`src/rtl/npc_ras_unit.sv`:
```
`default_nettype none
// ============================================================================
// Module   : npc_ras_unit
// Brief    : Registered next-PC unit for the MIPS32 datapath. Computes the
//            successor word address for sequential, branch, jump, register
//            jump and return flow, with an exception redirect, a stall hold
//            and a circular return-address stack predicting JR $ra targets.
// Revision : 1.0 - initial release
// ============================================================================
module npc_ras_unit #(
    parameter int              ADDR_W    = 30,
    parameter int              RAS_DEPTH = 4,
    parameter logic [ADDR_W-1:0] RESET_PC = 'h0000_0C00,
    parameter logic [ADDR_W-1:0] EXC_VEC  = 'h0000_1060
) (
    input  logic              clk,
    input  logic              rst,
    input  logic              stall,
    input  logic              exc,
    input  logic [2:0]        nPCOp,
    input  logic              zero,
    input  logic [15:0]       imm16,
    input  logic [25:0]       imm26,
    input  logic [ADDR_W-1:0] rs_val,
    output logic [ADDR_W-1:0] pc_out,
    output logic [ADDR_W-1:0] link_out,
    output logic              ras_empty,
    output logic              ras_full,
    output logic              ret_mispredict
);

    localparam int c_PTR_W = $clog2(RAS_DEPTH);
    localparam int c_CNT_W = $clog2(RAS_DEPTH + 1);

    localparam logic [2:0] c_OP_NML = 3'b000;
    localparam logic [2:0] c_OP_BEQ = 3'b001;
    localparam logic [2:0] c_OP_J   = 3'b010;
    localparam logic [2:0] c_OP_BNE = 3'b011;
    localparam logic [2:0] c_OP_JAL = 3'b100;
    localparam logic [2:0] c_OP_JR  = 3'b101;
    localparam logic [2:0] c_OP_RET = 3'b110;

    localparam logic [c_CNT_W-1:0] c_CNT_MAX = c_CNT_W'(RAS_DEPTH);

    logic [ADDR_W-1:0]  r_pc;
    logic [c_PTR_W-1:0] r_top;
    logic [c_CNT_W-1:0] r_count;
    logic               r_mispredict;
    logic [ADDR_W-1:0]  r_stack [RAS_DEPTH];

    logic [ADDR_W-1:0]  w_seq;
    logic [ADDR_W-1:0]  w_sext;
    logic [ADDR_W-1:0]  w_branch;
    logic [ADDR_W-1:0]  w_jtarget;
    logic [ADDR_W-1:0]  w_top_val;
    logic [c_PTR_W-1:0] w_push_idx;
    logic               w_empty;
    logic               w_full;
    logic               w_advance;
    logic [ADDR_W-1:0]  w_next;
    logic               w_push;
    logic               w_pop;
    logic               w_mispredict;

    assign w_seq      = r_pc + ADDR_W'(1);
    assign w_sext     = {{(ADDR_W-16){imm16[15]}}, imm16};
    assign w_branch   = w_seq + w_sext;
    assign w_jtarget  = {r_pc[ADDR_W-1:26], imm26};
    assign w_top_val  = r_stack[r_top];
    assign w_push_idx = r_top + c_PTR_W'(1);
    assign w_empty    = (r_count == '0);
    assign w_full     = (r_count == c_CNT_MAX);
    // Flow ops only take effect when nothing higher priority claims the cycle
    assign w_advance  = !rst && !exc && !stall;

    // Successor selection and RAS push/pop requests
    always_comb begin
        w_next       = w_seq;
        w_push       = 1'b0;
        w_pop        = 1'b0;
        w_mispredict = 1'b0;
        case (nPCOp)
            c_OP_BEQ: w_next = zero ? w_branch : w_seq;
            c_OP_BNE: w_next = zero ? w_seq : w_branch;
            c_OP_J:   w_next = w_jtarget;
            c_OP_JAL: begin
                w_next = w_jtarget;
                w_push = w_advance;
            end
            c_OP_JR:  w_next = rs_val;
            c_OP_RET: begin
                if (!w_empty) begin
                    // Trust the stack; flag when the register disagrees
                    w_next       = w_top_val;
                    w_pop        = w_advance;
                    w_mispredict = (w_top_val != rs_val);
                end else begin
                    w_next = rs_val;
                end
            end
            default:  w_next = w_seq;
        endcase
    end

    // PC, stack pointers and mispredict pulse with rst > exc > stall priority
    always_ff @(posedge clk) begin
        if (rst) begin
            r_pc         <= RESET_PC;
            r_top        <= '0;
            r_count      <= '0;
            r_mispredict <= 1'b0;
        end else if (exc) begin
            r_pc         <= EXC_VEC;
            r_mispredict <= 1'b0;
        end else if (stall) begin
            r_mispredict <= 1'b0;
        end else begin
            r_pc         <= w_next;
            r_mispredict <= w_mispredict;
            if (w_push) begin
                r_top <= w_push_idx;
                if (!w_full) begin
                    r_count <= r_count + c_CNT_W'(1);
                end
            end else if (w_pop) begin
                r_top   <= r_top - c_PTR_W'(1);
                r_count <= r_count - c_CNT_W'(1);
            end
        end
    end

    // Stack storage; a push when full lands on the oldest slot
    always_ff @(posedge clk) begin
        if (w_push) begin
            r_stack[w_push_idx] <= w_seq;
        end
    end

    assign pc_out         = r_pc;
    assign link_out       = w_seq;
    assign ras_empty      = w_empty;
    assign ras_full       = w_full;
    assign ret_mispredict = r_mispredict;

endmodule
`default_nettype wire

```
`config.mk`:
```
export PLATFORM = ihp-sg13g2
export DESIGN_NAME = npc_ras_unit
export DESIGN_NICKNAME = d
export VERILOG_FILES = /design/src/rtl/npc_ras_unit.sv
export SDC_FILE = /design/constraint.sdc
export NUM_CORES = 1
export LEC_CHECK = 0
export CAP_MARGIN = 15
export CORE_ASPECT_RATIO = 1.4
export CORE_MARGIN = 18
export CORE_UTILIZATION = 40
export DETAILED_ROUTE_END_ITERATION = 10
export DONT_BUFFER_PORTS = 1
export SYNTH_ARGS = -nofsm -noshare
export SYNTH_HDL_FRONTEND = slang
export SYNTH_SLANG_ARGS = --single-unit
```
`constraint.sdc`:
```
create_clock -name clk -period 3.82 [get_ports clk]
set_input_delay 0.382 -clock clk [delete_from_list [all_inputs] [get_ports clk]]
set_output_delay 0.382 -clock clk [all_outputs]
set_load 0.02 [all_outputs]
```
After elaboration in Yosys (flattened, before gate mapping) --
Memory sizes are Yosys's and may differ from the RTL's. A register that Yosys moved wholly into a read port is not among the register bits. Cells that the tools add are included.
Storage, ports and cells: logic and storage cells 58, flip-flop bits (word level) 36, output and inout bits 63, memory bits (writable) 120, input port bits 80, memories 1
Cells by class: multiplexer cells 18, bitwise operators 4, add/subtract/negate cells 6, equal/unequal tests 10, reduce and logical (&&, ||, !) cells 13
Memory list:
- r_stack | words 4, bits a word 30, rd ports 1, clocked after memory_dff 1, write ports 1, line 49 | logic [ADDR_W-1:0] r_stack [RAS_DEPTH];
Operators with widths (number):
- case mux 30 bit (5 select lines) | 1
- 2-to-1 mux 30 bit | 3
- adder 30 x 1 -> 30 bit (second input constant) | 1
- adder 30 bit | 1
- != test 30 bit | 1
- 2-to-1 mux 13 bit | 2
- equality test 3 bit (second input constant) | 4
- 2-to-1 mux 3 bit | 3
- 2-to-1 mux 2 bit | 4
- equality test 3 x 2 -> 1 bit (second input constant) | 2
- 2-to-1 mux 1 bit | 5
- OR reduction 5 bit | 1
- NOT 1 bit | 4
- AND reduction 4 bit | 1
- OR reduction 2 bit | 2
- adder 3 x 1 -> 3 bit (second input constant) | 1
- equality test 3 x 1 -> 1 bit (second input constant) | 1
- logical NOT 1 bit | 3
- logical NOT 3 bit | 1
- AND reduction 3 bit | 1
- subtractor 3 x 1 -> 3 bit (second input constant) | 1
- adder 2 x 1 -> 2 bit (second input constant) | 1
- logical AND 1 bit | 2
- != test 2 x 1 -> 1 bit (second input constant) | 1
- other kinds (4) | 4

Depth between registers and ports, before layout --
Gate-level depths: netlist (run 1).
depth in word-level cells 9, depth in mapped cells 16, mapped depth without buffers 12

Worst setup path before layout (run 1) --
Ideal clock, no wire load.
kind reg-to-reg, start point register r_pc[2], in the netlist pc_out[2], end point register r_pc[23], in the netlist pc_out[23], setup time 0.138 ns, required time 3.682 ns, buffers on the path 4, period minus slack after synthesis 2.289 ns, slack 1.531 ns, arrival time 2.151 ns, cell stages (with the launch flop) 17, path through dfrbpq_1 > buf_8 > and4_1 > buf_2 > nand4_1 > xor2_1 > inv_1 > and2_1 > buf_1 > nand3_1 > nand3b_1 > o21ai_1 > and2_1 > buf_2 > mux2_1 > a221oi_1 > a221oi_1
Between the ends: longest elaborated chain between the ends 4, elaborated cells on any way between the ends 5, classes of those cells add/sub: 2; mux: 3
RTL lines:
- start, declared | line 45 | logic [ADDR_W-1:0] r_pc;
- start signal, assigned | line 118 | r_pc <= w_next;
- adder 30 x 1 -> 30 bit (*) | line 65 | assign w_seq = r_pc + ADDR_W'(1);
- via link_out[10] | line 26 | output logic [ADDR_W-1:0] link_out,
- adder 30 bit (*) | line 67 | assign w_branch = w_seq + w_sext;
- 2-to-1 mux 30 bit (on tied branches) | line 83, 84
- case mux 30 bit (5 select lines) (*) | line 82 | case (nPCOp)
Mark *: on every way through the listed nets, which the timed path passes. The rest lies on a longest branch. A chain may end at the register's enable or synchronous reset.

Worst setup path after layout (run 1) --
start point register r_pc[6], in the netlist pc_out[6], end point register r_pc[23], in the netlist pc_out[23]
Same word-level chain as after synthesis.

==> flow_summary_export.csv, run 1 <==
group,metric,value,unit
route,drt_wl_total,47.2,mm
floorplanning,core_area,46300,µm²
timing,finalSetupTns,0,ns
worst_setup_path,slowest_stage,"nand3_1",
yosys,yosysTopAreaCell,"dfrbpq_1",
cts,clock_latency,0.38,ns
worst_setup_path,crit_type,"reg -> reg",
timing,fmax,0.319,GHz
power_and_ir_drop,p_switching,0.000861,W
timing,drv_fanout,1,
worst_setup_path,ff2ff_path_depth,12,
floorplanning,die_area,64300,µm²
route,metal4_length,3.53,mm
job,maxCapViolations,0,
route,routed-wl-metal3,19.0,mm
timing,worstMarginPinSlew,0.595,ns
floorplanning,die_h,293,µm
timing,finalHoldViolations,0,
cts,root_buffer,"buf_8",
floorplanning,taps,0,
route,drt_iter0_drc,771,
cts,numClockSinks,158,
global_routing,grt_overflow,0,
cells_and_area,n_fill_cell,2771,
worst_setup_path,cp_common_cell,"a221oi_1",
cts,cts_setup_buffers,0,
power_and_ir_drop,internal_power,0.00373,W
worst_hold_path,min_to,"r_count[2]",
worst_setup_path,timing.rr.start,"pc_out[6]",
worst_hold_path,hp-class,"in -> reg",
yosys,ys_ff_latch,158,
placed_design,post-place-ws,0.757,ns
timing,max-slew-margin-rel,76.3,%
yosys,synth-main-ff-cell,"dfrbpq_1",
global_routing,antenna_found_initial,0,
placed_design,gp_congestion,0.492,
worst_setup_path,rrSetupSlack,0.69,ns
power_and_ir_drop,ir_drop,0.00238,V
yosys,synth_common_cells,"158 x dfrbpq_1, 123 x o21ai_1, 119 x nand2_1",
cts,htreeDepth,5,
global_routing,grt_pass1_wl,69.9,mm
yosys,yosysUniqueCellTypes,37,
power_and_ir_drop,p_per_area,216,nW/µm²
power_and_ir_drop,p_leak,1660,nW
route,drtPass1Iterations,5,
global_routing,grt_max_degree,45,
cells_and_area,layout.nets,1486,
yosys,avgSynthCellArea,15.6,µm²
worst_hold_path,worstHoldStart,"rst",
floorplanning,ios,143,
timing,fin_crit,3.13,ns
power_and_ir_drop,switching_share,18.8,%
timing,worst_hold_slack,0.0624,ns
power_and_ir_drop,comb_power_share,7.9,%
cells_and_area,drive_above_1_share,4.34,%
timing,skew,0.00977,ns
timing,finalCritPeriodShare,82.0,%
route,ant_nets,0,
yosys,yosys_warnings,1,
worst_setup_path,path_cells,"nand3_1 > nor2_2 > nand2_1 > xnor2_1 > inv_2 > a221oi_1 > a21oi_1 > o21ai_1 > and2_1 > mux2_1 > a221oi_1 > a221oi_1",
yosys,synth_most_common_cell,"dfrbpq_1",
route,num_vias,9664,
timing,slew_viol_final,0,
yosys,yosysTopAreaCellShare,41.0,%
worst_setup_path,cpPeakStageDelay,0.40,ns
global_routing,track_usage,9.71,%
cts,cts_inserted_buffers,49,
worst_setup_path,reg2reg_to,"pc_out[23]",
placed_design,hpwl,38.0,mm
timing,fin_ws,0.686,ns
floorplanning,rows,67,
route,metal2Wirelength,24.6,mm
cells_and_area,syn_to_final_growth,12.9,%
worst_setup_path,crit_arrival,3.37,ns
power_and_ir_drop,p_clk_share,39.7,%
floorplanning,die_w,220,µm
floorplanning,start_util,40.7,%
worst_hold_path,worstHoldPathCells,1,
cts,cts.reportedPaths.clkPinSlew,0.03,ns
worst_setup_path,critPathRequiredTime,4.06,ns
power_and_ir_drop,pwr-share-seq,52.4,%
cts,ctsLongestPathBuffers,3,
cells_and_area,postLayoutCoreUtil,46.0,%
worst_setup_path,cp_max_fo,8,
outcome,failed_checks,"fanout limit",
cts,cts_tree,"done",
yosys,netlist_top_cells_area,"dfrbpq_1 41%, mux4_1 6.1%, o21ai_1 5.9%",
cells_and_area,stdcell_area,21300,µm²
cts,cts_resized,0,
route,routed_via_density,6.87,
global_routing,grt_pass1_vias,9363,
placed_design,placed_cell_area,19800,µm²
worst_setup_path,critPathLaunchType,"flop",
yosys,syn_inst,1212,
route,drc_errors,0,
yosys,syn_area,18900,µm²
route,wl_per_cell,33.5,µm
worst_setup_path,end_kind,"flop",
cells_and_area,antennaDiodeCount,0,
timing,rsz0062_at_grt,"false",
timing,setup_viol,0,
yosys,ys_seq_area_share,41.0,%
cts,postCtsHoldBufs,0,
outcome,status,"complete, but fails checks",
placed_design,port_buffers,0,
## state kept, by name (all words and copies together), names as in the netlist, named ones only
name / count
pc_out: 30
r_count: 3
r_stack: 120
r_top: 2
ret_mispredict: 1
## worst max-delay path: cells and delay by family (launching register included)
kind	cells	cell delay, ns
xor gates and xnor gates	1	0.29
AOI/OAI and AO/OA	5	1.11
buffers and inverters	1	0.17
DFF	1	0.33
and+or+nand+nor	4	0.92
muxes	1	0.19
## cell families (layout without fill, tap and decap cells)
group,after synthesis,after routing,share of synthesized area (%)
buffers and inverters,180,217,6.90
multiplexers,61,61,9.04
AO/OA/AOI/OAI,313,313,17.5
flip-flops,158,158,41.0
XOR/XNOR,93,93,7.16
other,1,158,0.0385
AND/OR/NAND/NOR,406,406,18.3
## area by class of cell
cell class	instances	area [µm²]	area share, %
multi-input combinational	873	9820	46.1
sequential	158	7740	36.3
clock buffer	49	1500	7.06
tie	158	1150	5.39
timing repair buffer	92	668	3.14
inverter	74	406	1.91
clock inverter	2	10.9	0.0511
## worst max path at each step
stage,from,to,cells past startpoint
finish,pc_out[6],pc_out[23],12
global route,pc_out[6],pc_out[23],12
CTS,pc_out[6],link_out[29],8
detailed placement,pc_out[6],pc_out[23],12
global placement,pc_out[6],pc_out[23],12
floorplan,pc_out[2],pc_out[23],16
## metrics by stage
| stage | power [W] | cells |
|---|---|---|
| CTS | 0.00459 | 1406 |
| global route | 0.00472 | 1406 |
| finish | 0.00459 | 1406 |
| detailed placement | 0.00278 | 1355 |
| floorplan | 0.00270 | 1369 |
| global placement | 0.00277 | 1355 |
## power groups by stage
stage               Combinational, W  Sequential (W)  Clock (W)
finish                      0.000363         0.00240    0.00182
detailed placement          0.000355         0.00242          0
floorplan                   0.000288         0.00241          0
global route                0.000405         0.00241    0.00191
global placement            0.000351         0.00242          0
CTS                         0.000358         0.00241    0.00183
## placed cells by master, fill, tap and decap left out, drive strengths merged, types with 44 or more instances in the layout
| master | instances |
|---|---|
| nand2 | 120 |
| o21ai | 123 |
| a221oi | 68 |
| xnor2 | 75 |
| nand3 | 44 |
| dfrbpq | 158 |
| tiehi | 158 |
| buf | 141 |
| inv | 76 |
| a21oi | 94 |
| nor2 | 110 |
## layer usage
layer / vias to the layer above / share of wire (%) / global-route usage [%]
Metal1: 4675 / - / -
Metal2: 4549 / 52 / 25.6
Metal3: 436 / 40 / 13.9
Metal4: 4 / 7.5 / 0.731
Metal5: - / 0.032 / 0
(Power assumes the default switching activity.)
==> inputs of run 2 (changes only) <==
==> constraint.sdc (replaced) <==
create_clock -name clk -period 3.2 [get_ports clk]
set_input_delay 0.32 -clock clk [delete_from_list [all_inputs] [get_ports clk]]
set_output_delay 0.32 -clock clk [all_outputs]
set_load 0.02 [all_outputs]
==> flow_summary_export.csv, run 2 (synthesis results as in run 1) <==
group,metric,value,unit
placed_design,placedCellCount,1368,
power_and_ir_drop,p_leak,1660,nW
worst_setup_path,cp_max_fo,7,
power_and_ir_drop,internal_power,0.00445,W
cells_and_area,stdcell_area,21500,µm²
outcome,status,"complete, but fails checks",
global_routing,grt_overflow,0,
cells_and_area,syn_to_final_growth,13.7,%
cells_and_area,n_fill_cell,2739,
cts,cts_resized,0,
timing,rsz0062_at_grt,"false",
power_and_ir_drop,ir_drop,0.00803,V
cells_and_area,mostFrequentLayoutCells,"158 x dfrbpq_1, 158 x tiehi, 123 x o21ai_1",
power_and_ir_drop,p_per_area,256,nW/µm²
placed_design,port_buffers,0,
route,num_vias,9709,
route,drt_wl_total,46.8,mm
worst_setup_path,critPathLaunchType,"flop",
global_routing,grt_pass1_vias,9488,
timing,fin_crit,2.96,ns
floorplanning,die_h,293,µm
worst_setup_path,crit_type,"reg -> reg",
timing,max-slew-margin-rel,76.8,%
worst_setup_path,crit_arrival,3.22,ns
placed_design,hpwl,37.6,mm
floorplanning,rows,67,
timing,slew_viol_final,0,
route,drc_errors,0,
placed_design,gp_congestion,0.507,
job,maxCapViolations,0,
floorplanning,die_area,64300,µm²
worst_hold_path,hp-class,"in -> reg",
worst_setup_path,end_kind,"flop",
timing,setup_viol,0,
floorplanning,ios,143,
power_and_ir_drop,comb_power_share,7.9,%
route,ant_nets,0,
power_and_ir_drop,p_switching,0.00103,W
placed_design,placed_cell_area,19900,µm²
cts,cts_inserted_buffers,49,
cells_and_area,antennaDiodeCount,0,
outcome,failed_checks,"fanout limit",
global_routing,antenna_found_initial,0,
timing,fmax,0.338,GHz
cells_and_area,layout.nets,1504,
timing,finalHoldViolations,0,
floorplanning,start_util,40.7,%
cells_and_area,regMostFlops,"r_stack",
timing,drv_fanout,1,
cells_and_area,largest_reg_flops,120,
cts,numClockSinks,158,
floorplanning,core_area,46300,µm²
global_routing,grt_max_degree,45,
cts,clock_latency,0.38,ns
cts,cts_tree,"done",
route,drt_iter0_drc,837,
cts,cts.reportedPaths.clkPinSlew,0.03,ns
timing,skew,0.0134,ns
timing,finalSetupTns,0,ns
route,routed_via_density,6.82,
route,wl_per_cell,32.9,µm
cts,ctsLongestPathBuffers,3,
timing,finalCritPeriodShare,92.4,%
power_and_ir_drop,p_clk_share,39.7,%
global_routing,grt_pass1_wl,69.5,mm
floorplanning,taps,0,
power_and_ir_drop,switching_share,18.8,%
global_routing,track_usage,9.60,%
timing,worstMarginPinSlew,0.581,ns
cts,htreeDepth,5,
worst_setup_path,critPathRequiredTime,3.46,ns
cells_and_area,fin_cells,1424,
power_and_ir_drop,pwr-share-seq,52.4,%
cells_and_area,drive_above_1_share,4.63,%
cts,root_buffer,"buf_8",
route,drtPass1Iterations,7,
floorplanning,die_w,220,µm
[run 2: path summary, 6_finish.rpt]
path               endpoint      startpoint  cells past startpoint  slack (ns)
max              pc_out[29]       pc_out[8]                     12        0.24
min               pc_out[3]           stall                      1        0.04
max reg2reg      pc_out[29]       pc_out[8]                     12        0.24
min reg2reg  r_stack[3][22]  r_stack[3][22]                      2        0.28
[run 2: worst max-delay path, cell delays in order, from the launching register on]
cell and delay [ns]:
dfrbpq_1 0.31, nand4_1 0.40, nor3_1 0.39, and3_1 0.26
xnor2_1 0.29, nor3_1 0.09, buf_1 0.13, a21o_1 0.15
o21ai_1 0.16, nand3_1 0.26, xnor2_1 0.16, a221oi_1 0.18
nor2_1 0.06
[run 2: layer usage]
metal	share of wire, %	wire [µm]	vias up	GRT usage, %
Metal4	7.8	3630	0	0.703
Metal2	51	24000	4579	25.1
Metal3	41	19200	433	13.9
Metal5	0	0	-	0
Metal1	-	-	4697	-
[run 2: timing repair]
action | in CTS | in global routing
hold buffers | 1 | 1
setup buffers | 0 | 3
setup endpoints to repair | 0 | 2
endpoints found under the hold margin | 6 | 1
[run 2: area by class of cell]
type	instances	area, µm²	share of cell area [%]
clock inverter	2	10.9	0.0507
sequential	158	7740	36.1
tie	158	1150	5.34
timing repair buffer	110	831	3.87
multi-input combinational	873	9820	45.8
inverter	74	406	1.89
clock buffer	49	1500	7.01
[run 2: through the flow]
| stage | setup WS, ns | total power, W | hold slack (ns) | utilization [%] |
|---|---|---|---|---|
| floorplan | 0.911 | 0.00322 | 0.262 | - |
| global placement | 0.287 | 0.00331 | 0.271 | 42.9 |
| detailed placement | 0.284 | 0.00332 | 0.277 | 42.9 |
| CTS | 0.205 | 0.00549 | 0.0291 | 46.2 |
| global route | 0.0308 | 0.00564 | 0.0237 | 46.3 |
| finish | 0.243 | 0.00549 | 0.0400 | 46.3 |
[run 2: power by group through the flow]
stage	clock, W	combinational, W	sequential, W
finish	0.00218	0.000436	0.00287
global route	0.00228	0.000482	0.00288
CTS	0.00219	0.000427	0.00287
detailed placement	0	0.000422	0.00290
global placement	0	0.000416	0.00289
floorplan	0	0.000344	0.00287
==> inputs of run 3 (changes only) <==
--- a/config.mk
+++ b/config.mk
@@ -6,11 +6,15 @@
 export NUM_CORES = 1
 export LEC_CHECK = 0
 export CAP_MARGIN = 15
+export CELL_PAD_IN_SITES_DETAIL_PLACEMENT = 1
+export CELL_PAD_IN_SITES_GLOBAL_PLACEMENT = 1
 export CORE_ASPECT_RATIO = 1.4
 export CORE_MARGIN = 18
 export CORE_UTILIZATION = 40
 export DETAILED_ROUTE_END_ITERATION = 10
 export DONT_BUFFER_PORTS = 1
+export MAX_ROUTING_LAYER = Metal4
+export PLACE_DENSITY_LB_ADDON = 0.1
 export SYNTH_ARGS = -nofsm -noshare
 export SYNTH_HDL_FRONTEND = slang
 export SYNTH_SLANG_ARGS = --single-unit
==> flow_summary_export.csv, run 3 (synthesis results as in run 1) <==
group,metric,value,unit
power_and_ir_drop,p_leak,1510,nW
route,routed_via_density,6.59,
timing,fin_crit,2.94,ns
route,drc_errors,0,
timing,rsz0062_at_grt,"false",
cells_and_area,mostFrequentLayoutCells,"158 x dfrbpq_1, 158 x tiehi, 123 x o21ai_1",
power_and_ir_drop,p_per_area,255,nW/µm²
worst_setup_path,reg2reg_to,"pc_out[22]",
global_routing,grt_overflow,0,
cells_and_area,antennaDiodeCount,0,
cts,cts_resized,0,
worst_hold_path,worstHoldStart,"rst",
job,maxCapViolations,0,
worst_setup_path,timing.rr.start,"pc_out[6]",
worst_setup_path,critPathRequiredTime,3.42,ns
route,drt_wl_total,50.6,mm
timing,skew,0.00862,ns
cts,cts_inserted_buffers,49,
power_and_ir_drop,ir_drop,0.00373,V
global_routing,grt_max_degree,45,
placed_design,placedCellCount,1373,
outcome,status,"complete, but fails checks",
global_routing,grt_pass1_wl,74.7,mm
timing,max-slew-margin-rel,77.2,%
global_routing,track_usage,14.4,%
worst_setup_path,crit_type,"reg -> reg",
floorplanning,ios,143,
global_routing,grt_pass1_vias,9801,
timing,slew_viol_final,0,
cells_and_area,postLayoutCoreUtil,46.5,%
worst_hold_path,worstHoldPathCells,1,
timing,fmax,0.341,GHz
cts,numClockSinks,158,
floorplanning,start_util,40.7,%
worst_setup_path,crit_start,"pc_out[6]",
global_routing,antenna_found_initial,0,
worst_setup_path,rrSetupSlack,0.26,ns
floorplanning,taps,0,
route,drtPass1Iterations,5,
route,ant_nets,0,
cells_and_area,fin_cells,1437,
route,num_vias,9477,
floorplanning,die_h,293,µm
worst_hold_path,hp-class,"in -> reg",
cells_and_area,drive_above_1_share,4.66,%
cells_and_area,syn_to_final_growth,14.2,%
worst_setup_path,cp_max_fo,8,
cts,cts_tree,"done",
worst_setup_path,ff2ff_path_depth,13,
cts,clock_latency,0.38,ns
floorplanning,core_area,46300,µm²
timing,finalCritPeriodShare,91.8,%
route,wl_per_cell,35.2,µm
timing,finalSetupTns,0,ns
floorplanning,die_w,220,µm
floorplanning,rows,67,
cells_and_area,n_fill_cell,3241,
cells_and_area,stdcell_area,21500,µm²
cts,ctsLongestPathBuffers,3,
worst_hold_path,min_to,"pc_out[11]",
cells_and_area,largest_reg_flops,120,
worst_setup_path,end_kind,"flop",
timing,finalHoldViolations,0,
cts,cts.reportedPaths.clkPinSlew,0.03,ns
outcome,failed_checks,"fanout limit",
route,drt_iter0_drc,490,
worst_setup_path,critPathLaunchType,"flop",
placed_design,hpwl,40.7,mm
floorplanning,die_area,64300,µm²
timing,setup_viol,0,
placed_design,port_buffers,0,
timing,drv_fanout,1,
cts,htreeDepth,5,
cts,root_buffer,"buf_8",
timing,worstMarginPinSlew,0.571,ns
cells_and_area,regMostFlops,"r_stack",
cells_and_area,layout.nets,1517,
placed_design,gp_congestion,0.561,
timing,worst_hold_slack,0.0453,ns
worst_setup_path,crit_arrival,3.16,ns
placed_design,placed_cell_area,19900,µm²
## run 3: changes by cell type in the layout (fill, tap and decap cells not counted), sizes merged
cell and delta:
buf +14, dlygate4sd3 -1
## run 3: per-layer routing
metal | vias to the layer above | GRT usage [%] | wire length (µm)
Metal5 | - | - | 0
Metal4 | 0 | 0.656 | 2200
Metal3 | 217 | 15.8 | 21900
Metal2 | 4518 | 26.3 | 26500
Metal1 | 4742 | - | -
## run 3: worst max-delay path by stage
stage / end / slack [ns] / depth (start not counted)
after floorplan: pc_out[23] / 0.91 / 16
after global placement: pc_out[22] / 0.30 / 13
after detailed placement: pc_out[22] / 0.20 / 13
after CTS: link_out[27] / 0.19 / 11
after global routing: pc_out[22] / 0.0003 / 13
final: pc_out[22] / 0.26 / 13
## run 3: area by class of cell
cell class / count / area, µm² / area share [%]
inverter: 74 / 406 / 1.89
multi-input combinational: 873 / 9820 / 45.6
timing repair buffer: 123 / 918 / 4.26
clock inverter: 2 / 10.9 / 0.0505
sequential: 158 / 7740 / 35.9
clock buffer: 49 / 1500 / 6.98
tie: 158 / 1150 / 5.32
## run 3: worst max-delay path, cell delays in order (launching register included)
cell and delay, ns:
dfrbpq_1 0.33, nand3_1 0.30, buf_1 0.21, nor3_1 0.30, and3_1 0.25, xnor2_1 0.12, buf_1 0.17, buf_1 0.21
o21ai_1 0.17, nor3_1 0.18, nand2b_1 0.16, nor2_1 0.12, a21oi_1 0.09, a221oi_1 0.17
## run 3: through the flow
step / total power (W) / worst slack, ns
5_1_grt: 0.00568 / 0.000287
4_1_cts: 0.00552 / 0.187
6_report: 0.00549 / 0.264
2_1_floorplan: 0.00322 / 0.911
3_5_place_dp: 0.00333 / 0.199
3_3_place_gp: 0.00332 / 0.298
## run 3: report_power, final
| group | internal, W | switching (W) |
|---|---|---|
| Combinational | 0.000156 | 0.000286 |
| Clock | 0.00148 | 0.000693 |
| Sequential | 0.00281 | 0.0000587 |
## run 3: timing repair
| item | CTS | global route |
|---|---|---|
| hold buffers | 1 | 0 |
| setup buffers | 1 | 11 |
| hold endpoints to repair | 7 | 0 |
| pin swaps | 0 | 4 |
| endpoints found under the setup margin | 1 | 6 |
